## src/rtl/serial_add_pkg.sv

```systemverilog
`default_nettype none
// ============================================================================
// Module      : serial_add_pkg
// Description : Shared types and helpers for the bit-serial adder controller:
//               FSM state encoding, default operand width and counter sizing.
// Revision    : 1.0 - initial release
// ============================================================================
package serial_add_pkg;

    // Controller states; explicit 2-bit encoding
    typedef enum logic [1:0] {
        IDLE = 2'd0,
        RUN  = 2'd1,
        DONE = 2'd2
    } state_t;

    // Operand/sum width used when the instantiating level does not override it
    localparam int DEFAULT_WIDTH = 8;

    // Bit counter width: enough to count 0..width-1, never narrower than 1 bit
    function automatic int cnt_width(input int width);
        if ($clog2(width) < 1) begin
            return 1;
        end
        return $clog2(width);
    endfunction

endpackage : serial_add_pkg
`default_nettype wire

```

## src/rtl/half_adder_cell.sv

```systemverilog
`default_nettype none
// ============================================================================
// Module      : half_adder_cell
// Description : Combinational one-bit half adder. Two of these plus an OR of
//               their carries form the full-add slice of the serial adder.
// Revision    : 1.0 - initial release
// ============================================================================
module half_adder_cell (
    input  logic a,
    input  logic b,
    output logic s,
    output logic c
);

    assign s = a ^ b;
    assign c = a & b;

endmodule : half_adder_cell
`default_nettype wire

```

## src/rtl/serial_adder_ctrl.sv

```systemverilog
`default_nettype none
// ============================================================================
// Module      : serial_adder_ctrl
// Description : Bit-serial adder. Accepts two WIDTH-bit operands over a
//               valid/ready handshake, adds them LSB first one bit per clock
//               through a shared full-add slice, and presents sum and carry
//               over a second valid/ready handshake.
// Revision    : 1.0 - initial release
// ============================================================================
module serial_adder_ctrl
    import serial_add_pkg::*;
#(
    parameter int WIDTH = DEFAULT_WIDTH
) (
    input  logic             clk,
    input  logic             rst,
    input  logic             in_valid,
    output logic             in_ready,
    input  logic [WIDTH-1:0] A,
    input  logic [WIDTH-1:0] B,
    output logic             out_valid,
    input  logic             out_ready,
    output logic [WIDTH-1:0] S,
    output logic             C
);

    localparam int             C_CNT_W = cnt_width(WIDTH);
    localparam logic [C_CNT_W-1:0] C_LAST = C_CNT_W'(WIDTH - 1);

    state_t               r_state;
    state_t               w_state_next;
    logic [WIDTH-1:0]     r_a_sh;
    logic [WIDTH-1:0]     r_b_sh;
    logic [WIDTH-1:0]     r_sum_sh;
    logic [WIDTH-1:0]     w_sum_next;
    logic                 r_carry;
    logic [C_CNT_W-1:0]   r_cnt;
    logic                 w_last;

    // Full-add slice signals
    logic w_p;
    logic w_g1;
    logic w_s;
    logic w_g2;
    logic w_carry_next;

    // The LSB of the sum register is shifted out on the final bit and never read
    logic w_unused_sum_lsb;
    assign w_unused_sum_lsb = r_sum_sh[0];

    // First cell: propagate and generate of the operand bits
    half_adder_cell u_ha_operands (
        .a (r_a_sh[0]),
        .b (r_b_sh[0]),
        .s (w_p),
        .c (w_g1)
    );

    // Second cell: fold in the running carry
    half_adder_cell u_ha_carry (
        .a (w_p),
        .b (r_carry),
        .s (w_s),
        .c (w_g2)
    );

    assign w_carry_next = w_g1 | w_g2;
    assign w_last       = (r_cnt == C_LAST);

    // New sum bit enters at the MSB; after WIDTH shifts bit 0 lands at the LSB
    generate
        if (WIDTH > 1) begin : g_sum_wide
            assign w_sum_next = {w_s, r_sum_sh[WIDTH-1:1]};
        end else begin : g_sum_single
            assign w_sum_next = w_s;
        end
    endgenerate

    // State register
    always_ff @(posedge clk) begin
        if (rst) begin
            r_state <= IDLE;
        end else begin
            r_state <= w_state_next;
        end
    end

    // Next-state logic and handshake outputs decoded from the registered state
    always_comb begin
        w_state_next = r_state;
        in_ready     = 1'b0;
        out_valid    = 1'b0;
        case (r_state)
            IDLE: begin
                in_ready = 1'b1;
                if (in_valid) begin
                    w_state_next = RUN;
                end
            end
            RUN: begin
                if (w_last) begin
                    w_state_next = DONE;
                end
            end
            DONE: begin
                out_valid = 1'b1;
                if (out_ready) begin
                    w_state_next = IDLE;
                end
            end
            default: begin
                w_state_next = IDLE;
            end
        endcase
    end

    // Datapath: operand load, per-bit shift/accumulate, result capture on last bit
    always_ff @(posedge clk) begin
        if (rst) begin
            r_a_sh   <= '0;
            r_b_sh   <= '0;
            r_sum_sh <= '0;
            r_carry  <= 1'b0;
            r_cnt    <= '0;
            S        <= '0;
            C        <= 1'b0;
        end else begin
            case (r_state)
                IDLE: begin
                    if (in_valid) begin
                        r_a_sh   <= A;
                        r_b_sh   <= B;
                        r_sum_sh <= '0;
                        r_carry  <= 1'b0;
                        r_cnt    <= '0;
                    end
                end
                RUN: begin
                    r_a_sh   <= r_a_sh >> 1;
                    r_b_sh   <= r_b_sh >> 1;
                    r_sum_sh <= w_sum_next;
                    r_carry  <= w_carry_next;
                    if (w_last) begin
                        // Result registers only change here, so they hold
                        // steady through DONE and the next operation's RUN
                        S <= w_sum_next;
                        C <= w_carry_next;
                    end else begin
                        r_cnt <= r_cnt + 1'b1;
                    end
                end
                default: begin
                end
            endcase
        end
    end

endmodule : serial_adder_ctrl
`default_nettype wire

```

## config.mk

```make
export PLATFORM = ihp-sg13g2
export DESIGN_NAME = serial_adder_ctrl
export DESIGN_NICKNAME = d
export VERILOG_FILES = /design/src/rtl/serial_add_pkg.sv /design/src/rtl/half_adder_cell.sv /design/src/rtl/serial_adder_ctrl.sv
export SDC_FILE = /design/constraint.sdc
export NUM_CORES = 1
export LEC_CHECK = 0
export BUFFER_PORTS_ARGS = -buffer_cell sg13g2_buf_2
export CAP_MARGIN = 20
export CORE_UTILIZATION = 50
export DETAILED_ROUTE_END_ITERATION = 6
export MAX_ROUTING_LAYER = Metal4
export PLACE_DENSITY = 0.77
export SLEW_MARGIN = 40
export SYNTH_ARGS = -nofsm -noshare
export SYNTH_HDL_FRONTEND = slang
export SYNTH_HIERARCHICAL = 1
export SYNTH_SLANG_ARGS = --single-unit
```

## constraint.sdc

```tcl
create_clock -name clk -period 0.8 [get_ports clk]
set_input_delay 0.08 -clock clk [delete_from_list [all_inputs] [get_ports clk]]
set_output_delay 0.08 -clock clk [all_outputs]
set_load 0.005 [all_outputs]
```

## ihp-sg13g2_excerpts/config.mk

```make
# From ihp-sg13g2/config.mk (excerpt)
# A value set with ?= is a default, which the design's own settings replace.
export DONT_USE_CELLS += \
sg13g2_lgcp_1 \
sg13g2_sighold \
sg13g2_slgcp_1 \
sg13g2_dfrbp_2
export CORE_MARGIN ?= 17.5
export PLACE_DENSITY ?= 0.65
export MIN_ROUTING_LAYER    ?= Metal2
export MAX_ROUTING_LAYER    ?= Metal5
```

## ihp-sg13g2_excerpts/tech.lef

```lef
# From ihp-sg13g2/lef/sg13g2_tech.lef (excerpt)
LAYER Metal1
  TYPE ROUTING ;
  DIRECTION HORIZONTAL ;
  PITCH 0.42 ;
  WIDTH 0.16 ;
END Metal1
LAYER Metal2
  TYPE ROUTING ;
  DIRECTION VERTICAL ;
  PITCH 0.48 ;
  WIDTH 0.20 ;
END Metal2
LAYER Metal3
  TYPE ROUTING ;
  DIRECTION HORIZONTAL ;
  PITCH 0.42 ;
  WIDTH 0.20 ;
END Metal3
LAYER Metal4
  TYPE ROUTING ;
  DIRECTION VERTICAL ;
  PITCH 0.48 ;
  WIDTH 0.20 ;
END Metal4
LAYER Metal5
  TYPE ROUTING ;
  DIRECTION HORIZONTAL ;
  PITCH 0.42 ;
  WIDTH 0.20 ;
END Metal5
# From ihp-sg13g2/lef/sg13g2_stdcell.lef (excerpt)
SITE CoreSite
  CLASS CORE ;
  SIZE 0.48 BY 3.78 ;
END CoreSite
```

## ihp-sg13g2_excerpts/setRC.tcl

```tcl
# From ihp-sg13g2/setRC.tcl (excerpt)
# kohm/um and pF/um, for estimates until the routed wires are extracted.
set_layer_rc -layer Metal2 -resistance 2.53519E-03 -capacitance 1.69121E-04
set_layer_rc -layer Metal3 -resistance 1.54329E-03 -capacitance 1.82832E-04
set_layer_rc -layer Metal4 -resistance 6.31424E-04 -capacitance 1.66454E-04
set_layer_rc -layer Metal5 -resistance 6.84051E-04 -capacitance 8.57431E-05
set_wire_rc -signal -resistance 2.07259E-03 -capacitance 1.73072E-04
set_wire_rc -clock -resistance 2.48603E-03 -capacitance 1.44812E-04
```

## ihp-sg13g2_excerpts/cells.lib

```liberty
/* Excerpt of the cell library that the flow read, with its values unchanged. Cells: for some kinds
   of gate, the type with the most total area after synthesis (run 1). It also covers part of the
   worst setup path after layout (run 1). Delay tables are given for some arcs of that path, cut to
   the rows and columns near its slews and loads. Further tables are examples, with their first few
   index points only. Other cells, attributes and tables are omitted. */
/* ihp-sg13g2/lib/sg13g2_stdcell_typ_1p20V_25C.lib */
library (sg13g2_stdcell_typ_1p20V_25C) {
  delay_model : table_lookup;
  capacitive_load_unit (1,pf);
  leakage_power_unit : "1pW";
  time_unit : "1ns";
  voltage_unit : "1V";
  nom_temperature : 25;
  nom_voltage : 1.2;
  operating_conditions (sg13g2_stdcell_typ_1p20V_25C) {
    process : 1;
    temperature : 25;
    voltage : 1.2;
  }
  power_lut_template (POWER_7x7ds1) {
    variable_1 : input_transition_time;
    variable_2 : total_output_net_capacitance;
  }
  lu_table_template (TIMING_DELAY_7x7ds1) {
    variable_1 : input_net_transition;
    variable_2 : total_output_net_capacitance;
  }
  power_lut_template (passive_POWER_7x1ds1) {
    variable_1 : input_transition_time;
  }
  cell (sg13g2_a21oi_1) {
    area : 9.072;
    cell_leakage_power : 114.477;
    pin (Y) {
      direction : "output";
      function : "!((A1*A2)+B1)";
      internal_power () {
        related_pin : "B1";
        rise_power (POWER_7x7ds1) {
          index_1 ("0.0186, 0.0966");
          index_2 ("0.001, 0.0234");
          values ( \
            "0.00220478, 0.00264468", \
            "0.00214634, 0.00240001" \
          );
        }
      }
    }
    pin (A1) {
      direction : "input";
      capacitance : 0.00301392;
    }
    pin (A2) {
      direction : "input";
      capacitance : 0.00304949;
    }
    pin (B1) {
      direction : "input";
      capacitance : 0.00287829;
    }
  }
  cell (sg13g2_buf_2) {
    area : 9.072;
    pin (X) {
      direction : "output";
      function : "A";
      timing () {
        related_pin : "A";
        timing_sense : positive_unate;
        timing_type : combinational;
        cell_fall (TIMING_DELAY_7x7ds1) {
          index_1 ("0.174, 0.3294");
          index_2 ("0.001, 0.0468");
          values ( \
            "0.121182, 0.185907", \
            "0.154834, 0.224317" \
          );
        }
      }
    }
    pin (A) {
      direction : "input";
      capacitance : 0.00261926;
    }
  }
  cell (sg13g2_dfrbpq_1) {
    area : 48.9888;
    cell_leakage_power : 510.516;
    pin (Q) {
      direction : "output";
      function : "IQ";
    }
    pin (CLK) {
      direction : "input";
      capacitance : 0.00276968;
      internal_power () {
        rise_power (passive_POWER_7x1ds1) {
          index_1 ("0.0186, 0.0966");
          values ( \
            "0.0110468, 0.0106605" \
          );
        }
      }
    }
    pin (D) {
      direction : "input";
      capacitance : 0.00141962;
    }
    pin (RESET_B) {
      direction : "input";
      capacitance : 0.00508666;
    }
    ff (IQ,IQN) {
      clear : "RESET_B'";
      clocked_on : "CLK";
      next_state : "D";
    }
  }
  cell (sg13g2_dfrbpq_2) {
    area : 50.8032;
    pin (Q) {
      direction : "output";
      function : "IQ";
      timing () {
        related_pin : "CLK";
        timing_sense : non_unate;
        timing_type : rising_edge;
        cell_rise (TIMING_DELAY_7x7ds1) {
          index_1 ("0.0186, 0.0966");
          index_2 ("0.001, 0.0468");
          values ( \
            "0.167479, 0.239245", \
            "0.205028, 0.276785" \
          );
        }
      }
    }
    pin (CLK) {
      direction : "input";
      capacitance : 0.00277906;
    }
    pin (D) {
      direction : "input";
      capacitance : 0.00142328;
    }
    pin (RESET_B) {
      direction : "input";
      capacitance : 0.00513072;
    }
    ff (IQ,IQN) {
      clear : "RESET_B'";
      clocked_on : "CLK";
      next_state : "D";
    }
  }
  cell (sg13g2_inv_1) {
    area : 5.4432;
    cell_leakage_power : 63.0032;
    pin (Y) {
      direction : "output";
      function : "!(A)";
    }
    pin (A) {
      direction : "input";
      capacitance : 0.00286745;
    }
  }
  cell (sg13g2_nand2_1) {
    area : 7.2576;
    cell_leakage_power : 81.2456;
    pin (Y) {
      direction : "output";
      function : "!(A*B)";
    }
    pin (A) {
      direction : "input";
      capacitance : 0.00288593;
    }
    pin (B) {
      direction : "input";
      capacitance : 0.00297812;
    }
  }
  cell (sg13g2_nand4_1) {
    area : 10.8864;
    pin (Y) {
      direction : "output";
      function : "!(A*B*C*D)";
      timing () {
        related_pin : "A";
        timing_sense : negative_unate;
        timing_type : combinational;
        cell_fall (TIMING_DELAY_7x7ds1) {
          index_1 ("0.0186, 0.0966");
          index_2 ("0.001, 0.0234");
          values ( \
            "0.0571422, 0.23621", \
            "0.0832838, 0.269501" \
          );
        }
      }
    }
    pin (A) {
      direction : "input";
      capacitance : 0.00287103;
    }
    pin (B) {
      direction : "input";
      capacitance : 0.00301034;
    }
    pin (C) {
      direction : "input";
      capacitance : 0.00302907;
    }
    pin (D) {
      direction : "input";
      capacitance : 0.00299934;
    }
  }
  cell (sg13g2_nor2_1) {
    area : 7.2576;
    cell_leakage_power : 82.9235;
    pin (Y) {
      direction : "output";
      function : "!(A+B)";
    }
    pin (A) {
      direction : "input";
      capacitance : 0.00304068;
    }
    pin (B) {
      direction : "input";
      capacitance : 0.00291906;
    }
  }
  cell (sg13g2_nor2b_2) {
    area : 12.7008;
    pin (Y) {
      direction : "output";
      function : "!(A+!B_N)";
      timing () {
        related_pin : "B_N";
        timing_sense : positive_unate;
        timing_type : combinational;
        cell_rise (TIMING_DELAY_7x7ds1) {
          index_1 ("0.0186, 0.0966");
          index_2 ("0.001, 0.0468");
          values ( \
            "0.0785573, 0.213982", \
            "0.116584, 0.252127" \
          );
        }
      }
    }
    pin (A) {
      direction : "input";
      capacitance : 0.00567165;
    }
    pin (B_N) {
      direction : "input";
      capacitance : 0.00268047;
    }
  }
  cell (sg13g2_nor3_2) {
    area : 16.3296;
    pin (Y) {
      direction : "output";
      function : "!(A+B+C)";
      timing () {
        related_pin : "C";
        timing_sense : negative_unate;
        timing_type : combinational;
        cell_rise (TIMING_DELAY_7x7ds1) {
          index_1 ("0.0186, 0.0966");
          index_2 ("0.001, 0.0468, 0.078");
          values ( \
            "0.0462979, 0.253526, 0.390759", \
            "0.0695274, 0.282839, 0.420789" \
          );
        }
      }
    }
    pin (A) {
      direction : "input";
      capacitance : 0.00575969;
    }
    pin (B) {
      direction : "input";
      capacitance : 0.0057518;
    }
    pin (C) {
      direction : "input";
      capacitance : 0.00557185;
    }
  }
}
```

## Use of the excerpt's cells after synthesis (run 1)

Cells by type:

| cell type | count | total area (µm²) |
|---|---|---|
| dfrbpq_1 | 38 | 1,861.6 |
| a21oi_1 | 27 | 244.9 |
| nand2_1 | 33 | 239.5 |
| nor2_1 | 16 | 116.1 |
| inv_1 | 16 | 87.1 |
| nor3_2 | 3 | 49.0 |
| buf_2 | 3 | 27.2 |
| nand4_1 | 2 | 21.8 |
| nor2b_2 | 1 | 12.7 |
| other types (18) | 53 | 632.9 |
| total | 192 | 3,292.8 |

## Worst setup path after layout (run 1), arc by arc

Extracted parasitics: loads include the wires, and delays are computed at the effective capacitance, not at the whole load.

- Kind: reg-to-reg
- Clock arrival at the launching flip-flop: 0.2172 ns

Arc by arc:

| cell type | timing arc | transitions | input wire delay (ns) | input slew (ns) | load capacitance (pF) | arc delay (ns) | output arrival (ns) |
|---|---|---|---|---|---|---|---|
| dfrbpq_2 | CLK -> Q | rise -> rise | 0.0000 | 0.0408 | 0.0146 | 0.1994 | 0.4166 |
| nor2b_2 | B_N -> Y | rise -> rise | 0.0002 | 0.0428 | 0.0150 | 0.1316 | 0.5484 |
| nand4_1 | A -> Y | rise -> fall | 0.0001 | 0.0797 | 0.0131 | 0.1776 | 0.7261 |
| buf_2 | A -> X | fall -> fall | 0.0002 | 0.1766 | 0.0114 | 0.1364 | 0.8627 |
| nor3_2 | C -> Y | fall -> rise | 0.0002 | 0.0354 | 0.0095 | 0.0901 | 0.9530 |
| nor3_2 | B -> Y | rise -> fall | 0.0001 | 0.0952 | 0.0019 | 0.0539 | 1.0071 |

- Data arrival time: 1.0071 ns
- Required time: 0.9024 ns
- Slack: -0.1047 ns

==> metrics.md, run 1 <==
| Metric | Value |
|---|---|
| Clk sinks | 38 |
| Hold Crit Class | input pin to flop |
| NumNets Final | 323 |
| Mapped Area | 0.003293 mm2 |
| CTS tree | built |
| Max-fanout violation count | 0 |
| Total clock buffers created by CTS | 9 |
| Critical Path Source Type | flop |
| Die ar. | between 0.01 and 0.015 mm2 |
| Number of synthesized register bits | 38 |
| Tcrit/Tclk final | 113.1% |
| Share of post-route cells with drive strength above 1 | 34.09% |
| Worst hold start | B[5] |
| Largest net degree at the start of global routing | 9 |
| Number of max-slew violations in the final report | 0 |
| Pwr Density | 876.6 mW/mm2 |
| Int Pwr | 0.003338 W |
| Worst hold stages | 3 |
| Wl on Metal2 | 3.868 mm |
| DRT antenna net count | 0 |
| Crit path arrival time | 1.01 ns |
| Most frequent cells in the layout | buf_2, tiehi, dfrbpq_1, buf_1, nand2_1 |
| # hold bufs at CTS | 0 |
| Worst IR Drop VDD | 11.08 mV |
| Final hold violation count | 0 |
| CTS HTree Levels | 3 |
| Clock Latency Late Sink | 0.23 ns |
| Unrepaired setup endpoints after global routing | yes |
| Switch share | 17.07% |
| Endpoint, Worst Hold | r_b_sh[5] |
| Core region area | 0.006401 mm2 |
| # Taps | 0 |
| Clk buf depth | 2 |
| DR WL/cell | 21.43 um |
| Metal4 wire length | 248 um |
| Antenna cell count | 0 |
| R2R Path End | C |
| Final cell count without fillers | 308 |
| Clock Power Share | 23.4% |
| Failing checks | negative setup slack |
| First-pass GRT wire length | 10.23 mm |
| Final setup violating endpoints | 37 |
| Detail-routed via count per cell | about 5.5 |
| Commonest non-fill, non-tap cell in the layout | buf_2 |
| Buffers on Ports | 30 |
| Initial antenna violation count | 0 |
| Worst Tran Pin Value | 0.1864 ns |
| Slew Limit Headroom | 92.57% |
| Starting Density | between 50% and 60% |
| Metal3 wire length | 2.483 mm |
| Worst path required time | 0.90 ns |
| Synthesis warning total | 5 |
| Logic gate share of total power | 9.7% |
| Post-Syn Area per Cell | between 15 and 20 um2 |
| R2R setup slack | -0.10 ns |
| First DRT Iteration DRCs | 85 |
| Fillcell total | 297 |
| Syn Inst Count | 192 |
| Area growth syn-to-layout | 39.45% |
| DRC viols | 0 |
| Gr usage total | approximately 9.2% |
| Final core utilization | between 70% and 80% |
| Reg power frac | about two thirds |
| Post-layout min period | roughly 0.90 ns |
| Clock Skews | approximately 0.011 ns |
| Crit path max fanout | 4 |
| Drt first pass iters | 4 |
| Slack of the critical path | -0.1047 ns |
| Number of placed I/O pins | 31 |
| Worst setup EP type | flop |
| GRT overflow | 0 |
| Fmax | around 1.1 GHz |
| Die Span Y | 116.2 um |
| Sequential area share after synthesis | 56.53% |
| Worst r2r src | r_state[0] |
| Row cnt | 21 |
| Worst-path clk slew | about 0.050 ns |
| Worst r2r path cells | 5 |
| DR vias | about 1700 |
| Hpwl dp | 4.482 mm |
| Vias in the first global route | 1707 |
| CTS Root Cell | buf_4 |
| RD Place Congestion | roughly 0.64 |
| WL final | 6.600 mm |
| Setup Crit Path Kind | flop to flop |
| Placed Instances | 284 |
| Sw power | just under 0.0007 W |
| Pleak | 141.7 nW |
| Chip width | 116.2 um |
| Status | finished, violations left |
| Max cap viols | 0 |
| Distinct cells, synth | 27 |
## power by group through the flow
stage	logic (W)	registers [W]	clock network, W
finish	0.000391	0.00269	0.000943
CTS	0.000332	0.00269	0.000974
floorplan	0.000192	0.00271	0
detailed placement	0.000296	0.00271	0
global route	0.000430	0.00269	0.00105
global placement	0.000288	0.00271	0
## routing by layer
metal,vias to the layer above,part of all wire (%),global-route usage (%)
Metal1,875,-,-
Metal5,-,0,-
Metal4,0,3.8,0.03512
Metal2,753,59,18.83
Metal3,55,38,8.973
## worst max-delay path, stage by stage (launching register included)
cell and delay (ns):
dfrbpq_2 0.20, nor2b_2 0.13, nand4_1 0.18, buf_2 0.14, nor3_2 0.09, nor3_2 0.05
## registers in the layout (all words and copies together) (netlist names)
| name | flops |
|---|---|
| C | 1 |
| S | 8 |
| r_a_sh | 8 |
| r_b_sh | 8 |
| r_carry | 1 |
| r_cnt | 3 |
| r_state | 2 |
| r_sum_sh | 7 |
## worst max-delay path by stage
stage                     startpoint  cells after the start  slack [ns]         to
after floorplan           r_state[0]                      5       -0.05  r_a_sh[5]
after global placement    r_state[0]                      4       -0.04  r_b_sh[2]
after detailed placement  r_state[0]                      4       -0.11  r_b_sh[2]
after CTS                 r_state[0]                      5       -0.08          C
after global routing      r_state[0]                      5       -0.16  r_a_sh[5]
final                     r_state[0]                      5       -0.10          C
## synthesized netlist by cell type
| cell type | n | area (um2) |
|---|---|---|
| a21oi_1 | 27 | 244.9 |
| a221oi_1 | 13 | 188.7 |
| a22oi_1 | 9 | 97.64 |
| and2_1 | 2 | 18.14 |
| buf_1 | 5 | 36.29 |
| buf_2 | 3 | 27.22 |
| buf_4 | 3 | 43.55 |
| buf_8 | 2 | 47.17 |
| dfrbpq_1 | 38 | 1862 |
| inv_1 | 16 | 87.09 |
| mux2_1 | 1 | 18.14 |
| nand2_1 | 33 | 239.5 |
| nand2_2 | 1 | 10.89 |
| nand2b_1 | 1 | 9.072 |
| nand2b_2 | 1 | 14.52 |
| nand3_1 | 1 | 9.072 |
| nand3b_1 | 1 | 12.70 |
| nand4_1 | 2 | 21.77 |
| nor2_1 | 16 | 116.1 |
| nor2b_1 | 3 | 27.22 |
| nor2b_2 | 1 | 12.70 |
| nor3_1 | 1 | 9.072 |
| nor3_2 | 3 | 48.99 |
| o21ai_1 | 5 | 45.36 |
| or2_1 | 1 | 9.072 |
| tiehi | 1 | 7.258 |
| xor2_1 | 2 | 29.03 |
## metrics by stage
step                      instance area, um2  worst slack [ns]  hold WS (ns)  setup TNS (ns)  total power [W]
after floorplan                         3574          -0.04837        0.1927         -0.9981         0.002897
after global routing                    4592           -0.1591       0.01237          -4.621         0.004174
final                                   4592           -0.1047       0.02984          -2.199         0.004025
after detailed placement                4070           -0.1134        0.2668          -2.260         0.003009
after CTS                               4431          -0.08379       0.02630          -1.859         0.003991
after global placement                  4070          -0.04239        0.2616         -0.7984         0.002999
## logic make-up after synthesis
| family | after synthesis | share of synthesized area (%) |
|---|---|---|
| flip-flops | 38 | 56.53 |
| XOR/XNOR | 2 | 0.8816 |
| AND/OR/NAND/NOR | 67 | 16.97 |
| multiplexers | 1 | 0.5510 |
| AO/OA/AOI/OAI | 54 | 17.51 |
| other | 1 | 0.2204 |
| buffers and inverters | 29 | 7.329 |
## layout make-up
cell class / instances / area, um2 / area share (%)
inverter: 16 / 87.09 / 1.896
multi-input combinational: 124 / 1335 / 29.08
timing repair buffer: 76 / 849.1 / 18.49
sequential: 38 / 1867 / 40.66
clock inverter: 2 / 10.89 / 0.2371
clock buffer: 14 / 166.9 / 3.635
tie: 38 / 275.8 / 6.006
## repair_timing
| action | CTS | global route |
|---|---|---|
| cloned | 0 | 0 |
| gates resized for setup | 30 | 27 |
| setup buffers | 5 | 6 |
| pin swaps | 37 | 16 |
| setup endpoints to repair | 39 | 39 |
No activity file was read; power rests on OpenSTA's default activity.
==> run 2: changes to the inputs <==
PLACE_DENSITY = not set   (was 0.77)
PLACE_DENSITY_LB_ADDON = 0.25   (was not set)
==> metrics.md, run 2 (synthesis results as in run 1) <==
| Metric | Value |
|---|---|
| Final core utilization | between 70% and 80% |
| Slack of the critical path | -0.1359 ns |
| Antenna cell count | 0 |
| Gr usage total | 8.785% |
| Chip width | 116.2 um |
| Final setup violating endpoints | 40 |
| Tcrit/Tclk final | 117.0% |
| Clock Latency Late Sink | 0.22 ns |
| Max-fanout violation count | 0 |
| Worst path required time | 0.87 ns |
| Area growth syn-to-layout | 44.30% |
| Fmax | 1.069 GHz |
| Worst path most repeated cell | buf_8 |
| Worst IR Drop VDD | between 8 and 9 mV |
| CTS HTree Levels | 3 |
| Hold Crit Class | input pin to flop |
| Metal4 wire length | 285 um |
| CP max stage cell | dfrbpq_2 |
| CTS Root Cell | buf_4 |
| DRC viols | 0 |
| DP Area | between 0.004 and 0.005 mm2 |
| Critical Path Source Type | flop |
| DRT antenna net count | 0 |
| Clk sinks | 38 |
| Top Registers | S: 8 flops, r_a_sh: 8 flops, r_b_sh: 8 flops |
| DR vias | 1724 |
| Crit path max fanout | 5 |
| Wl on Metal2 | about 3.8 mm |
| Delay-heaviest family, CP | buffers and inverters |
| Number of max-slew violations in the final report | 0 |
| GRT overflow | 0 |
| Number of placed I/O pins | 31 |
| Vias in the first global route | 1665 |
| Failing checks | negative setup slack |
| Buffers on Ports | 30 |
| Design Area, Final | 0.004752 mm2 |
| CTS tree | built |
| Max cap viols | 0 |
| Core region area | 0.006401 mm2 |
| CP max stage delay | 0.21 ns |
| Commonest non-fill, non-tap cell in the layout | buf_2 |
| Metal3 wire length | ~2.6 mm |
| Share of post-route cells with drive strength above 1 | roughly a third |
| WL final | 6.739 mm |
| Row cnt | 21 |
| RD Place Congestion | between 0.6 and 0.7 |
| DR WL/cell | 21.19 um |
| CP cell instances | or2_1, nand2_2, buf_8, buf_8, buf_8, a21oi_2, a221oi_1 |
| Setup Crit Path Kind | flop to flop |
| Initial antenna violation count | 0 |
| Clk buf depth | 2 |
| Slew Limit Headroom | 93.15% |
| Worst setup EP type | flop |
| Largest net degree at the start of global routing | 9 |
| Clock Skews | 0.01374 ns |
| Die ar. | between 0.01 and 0.015 mm2 |
| Die Span Y | approximately 120 um |
| Post-layout min period | 0.9359 ns |
| Unrepaired setup endpoints after global routing | yes |
| NumNets Final | 333 |
| Hpwl dp | between 4 and 5 mm |
| Total clock buffers created by CTS | 9 |
| Detail-routed via count per cell | ~5.4 |
| First-pass GRT wire length | ~9.7 mm |
| Pleak | roughly 140 nW |
| Most frequent cells in the layout | buf_2, tiehi, dfrbpq_1, buf_1, nand2_1 |
| Crit path arrival time | 1.01 ns |
| Worst-path clk slew | 0.05 ns |
| Status | finished, violations left |
| Worst Tran Pin Value | 0.1717 ns |
| First DRT Iteration DRCs | 127 |
| Worst path buffer plus inverter count | 3 |
| Pwr Density | 856.9 mW/mm2 |
| Final hold violation count | 0 |
| # Taps | 0 |
| Starting Density | between 50% and 60% |
| Drt first pass iters | 4 |
-- run 2: cell count changes in the layout (fill, tap and decap cells not counted), sizes merged --
cell | previous run | this run
buf | 90 | 100
-- run 2: final cells by class --
cell class / instances / area [um2]
timing repair buffer: 86 / 1047
multi-input combinational: 124 / 1295
clock buffer: 14 / 166.9
tie: 38 / 275.8
clock inverter: 2 / 10.89
inverter: 16 / 88.91
fill: 271 / 1649
sequential: 38 / 1867
-- run 2: final timing paths --
kind / depth (start not counted) / slack, ns / from / to
worst max-delay path: 7 / -0.14 / r_state[0] / r_a_sh[3]
worst min-delay path: 3 / 0.04 / B[3] / r_b_sh[3]
worst max register to register: 7 / -0.14 / r_state[0] / r_a_sh[3]
worst min register to register: 2 / 0.30 / S[1] / S[1]
-- run 2: worst register-to-register path: cells and delay by family, from the launching register on --
family | cells | stage delay, ns
buffers and inverters | 3 | 0.22
and+or+nand+nor | 2 | 0.19
DFF | 1 | 0.21
AOI/OAI and AO/OA | 2 | 0.16
-- run 2: power by group --
part	internal (W)	switching [W]
Clock	0.000490	0.000461
Sequential	0.00265	0.0000365
Combinational	0.000226	0.000203
Total	0.00337	0.000701
-- run 2: per-layer routing --
layer	up-vias	part of all wire [%]	GRT usage, %
Metal1	899	-	-
Metal2	782	57	17.39
Metal3	43	39	8.921
Metal4	0	4.2	0
Metal5	-	0	-
-- run 2: through the flow --
stage | setup slack [ns] | cells | setup TNS, ns | hold WS (ns) | total power [W]
CTS | -0.1067 | 312 | -2.458 | 0.02856 | 0.004005
floorplan | -0.04837 | 229 | -0.9981 | 0.1927 | 0.002897
global placement | -0.07135 | 285 | -1.318 | 0.2606 | 0.003000
global route | -0.1793 | 318 | -5.229 | 0.01945 | 0.004217
finish | -0.1359 | 318 | -3.347 | 0.03983 | 0.004072
detailed placement | -0.1383 | 285 | -2.833 | 0.2654 | 0.003007
-- run 2: timing repair --
item | in CTS | in global routing
hold buffers | 0 | 0
resized for setup | 36 | 21
endpoints found under the setup margin | 37 | 40
setup buffers | 13 | 6
pin swaps | 33 | 22
==> run 3: changes to the inputs <==
REMOVE_ABC_BUFFERS = 1   (was not set)
SETUP_SLACK_MARGIN = 0.3   (was not set)
==> metrics.md, run 3 (synthesis results as in run 1) <==
| Metric | Value |
|---|---|
| Status | finished, violations left |
| Failing checks | negative setup slack |
| Worst IR Drop VDD | a little over 8 mV |
| Int Pwr | 0.003285 W |
| Total clock buffers created by CTS | 9 |
| DRT antenna net count | 0 |
| Crit path max fanout | 7 |
| Slew Limit Headroom | 90.34% |
| Chip width | 116.2 um |
| Largest net degree at the start of global routing | 9 |
| Worst Tran Pin Value | 0.2423 ns |
| CP max stage cell | dfrbpq_2 |
| Clock Skews | roughly 0.0053 ns |
| Initial antenna violation count | 0 |
| Max-fanout violation count | 0 |
| Final hold violation count | 0 |
| Share of post-route cells with drive strength above 1 | 35.90% |
| Hold Crit Class | input pin to flop |
| DR WL/cell | 20.13 um |
| CTS Root Cell | buf_4 |
| Multi-input logic area | approximately 0.0013 mm2 |
| Post-layout min period | 0.9256 ns |
| Unrepaired setup endpoints after global routing | yes |
| Register area | 0.001878 mm2 |
| Logic gate share of total power | between 10% and 20% |
| Detail-routed via count per cell | ~5.1 |
| Gr usage total | 9.110% |
| Sw power | ~0.00065 W |
| Die ar. | 0.01349 mm2 |
| CTS HTree Levels | 3 |
| Clock Power Share | between 20% and 30% |
| DR vias | 1587 |
| Slack of the critical path | -0.1256 ns |
| Crit path from | r_state[0] |
| Pleak | 140.9 nW |
| Setup Crit Path Kind | flop to flop |
| Hpwl dp | 4.343 mm |
| RD Place Congestion | 0.5800 |
| Buffers on Ports | 30 |
| NumNets Final | 332 |
| Worst path required time | 0.90 ns |
| First DRT Iteration DRCs | 91 |
| Worst-path clk slew | around 0.040 ns |
| Final setup violating endpoints | 38 |
| Critical Path Source Type | flop |
| Final core utilization | 73.38% |
| Row cnt | 21 |
| Fmax | approximately 1.1 GHz |
| Fillcell total | 284 |
| Worst setup EP type | flop |
| Design Area, Final | 0.004697 mm2 |
| Area growth syn-to-layout | 42.64% |
| # Taps | 0 |
| DP Area | about 0.0040 mm2 |
| Reg power frac | about two thirds |
| Worst hold start | B[1] |
| Clk buf depth | 2 |
| Worst r2r src | r_state[0] |
| Crit path arrival time | 1.02 ns |
| Die Span Y | 116.2 um |
| CP cell instances | nor2b_2, nand4_1, buf_4, nand2_2, a21oi_2 |
| Clk sinks | 38 |
| CP max stage delay | 0.20 ns |
| Top Registers | S: 8 flops, r_a_sh: 8 flops, r_b_sh: 8 flops |
| GRT overflow | 0 |
| Antenna cell count | 0 |
| Pwr Density | between 800 and 900 mW/mm2 |
| Most frequent cells in the layout | tiehi, buf_2, dfrbpq_1, buf_1, nand2_1 |
| Number of max-slew violations in the final report | 0 |
| Drt first pass iters | 4 |
| Clock Latency Late Sink | 0.23 ns |
| WL final | 6.281 mm |
| CTS tree | built |
| DRC viols | 0 |
| Number of placed I/O pins | 31 |
| Starting Density | 51.45% |
| First-pass GRT wire length | between 9 and 10 mm |
| Max cap viols | 0 |
| Vias in the first global route | roughly 1700 |
| Switch share | 16.50% |
| Tcrit/Tclk final | 115.7% |
| Core region area | 0.006401 mm2 |
run 3: cell types whose count changed in the layout (fill, tap and decap cells not counted), sizes merged:
cell,before,now
buf,100,94
run 3: power groups by stage:
stage                     clock [W]  combinational, W  sequential [W]
after floorplan                   0          0.000142         0.00271
after global placement            0          0.000276         0.00271
after detailed placement          0          0.000281         0.00271
after CTS                  0.000863          0.000317         0.00269
after global routing       0.000940          0.000436         0.00270
final                      0.000844          0.000397         0.00269
run 3: path summary, 6_finish.rpt:
path | to | slack (ns) | cells past startpoint
max | S[2] | -0.13 | 5
min | r_b_sh[1] | 0.03 | 3
max reg2reg | S[2] | -0.13 | 5
min reg2reg | r_a_sh[2] | 0.31 | 2
run 3: what timing repair did:
action                                  CTS  global route
endpoints found under the setup margin   49            49
setup buffers                            12             8
pin swaps                                26            20
hold buffers                              0             0
gates cloned                              0             0
resized for setup                        43            24
run 3: metal layers:
layer | routed length (um) | GRT usage (%) | up-vias
Metal2 | 3840 | 18.79 | 677
Metal1 | - | - | 892
Metal5 | 0 | - | -
Metal3 | 2339 | 8.687 | 18
Metal4 | 101 | 0 | 0
run 3: through the flow:
step	power, W	setup slack [ns]	TNS, ns	cells	hold WS [ns]
after floorplan	0.002849	-0.4842	-8.485	216	0.1327
after global placement	0.002986	-0.06417	-1.613	281	0.2618
after detailed placement	0.002994	-0.09074	-2.182	281	0.2635
after CTS	0.003868	-0.08172	-1.576	304	0.02965
after global routing	0.004072	-0.1894	-5.478	312	0.02080
final	0.003934	-0.1256	-3.034	312	0.03023
run 3: layout make-up:
cell class	count	share of cell area, %
sequential	38	39.98
multi-input combinational	124	28.35
timing repair buffer	85	20.93
tie	38	5.871
clock buffer	9	2.781
inverter	16	1.854
clock inverter	2	0.2317
run 3: critical path, delay by kind of cell, from the launching register on:
family                 cells  cell delay [ns]
AO/OA/AOI/OAI              1             0.05
AND/OR/NAND/NOR            3             0.38
buffers and inverters      1             0.16
flip-flops                 1             0.20
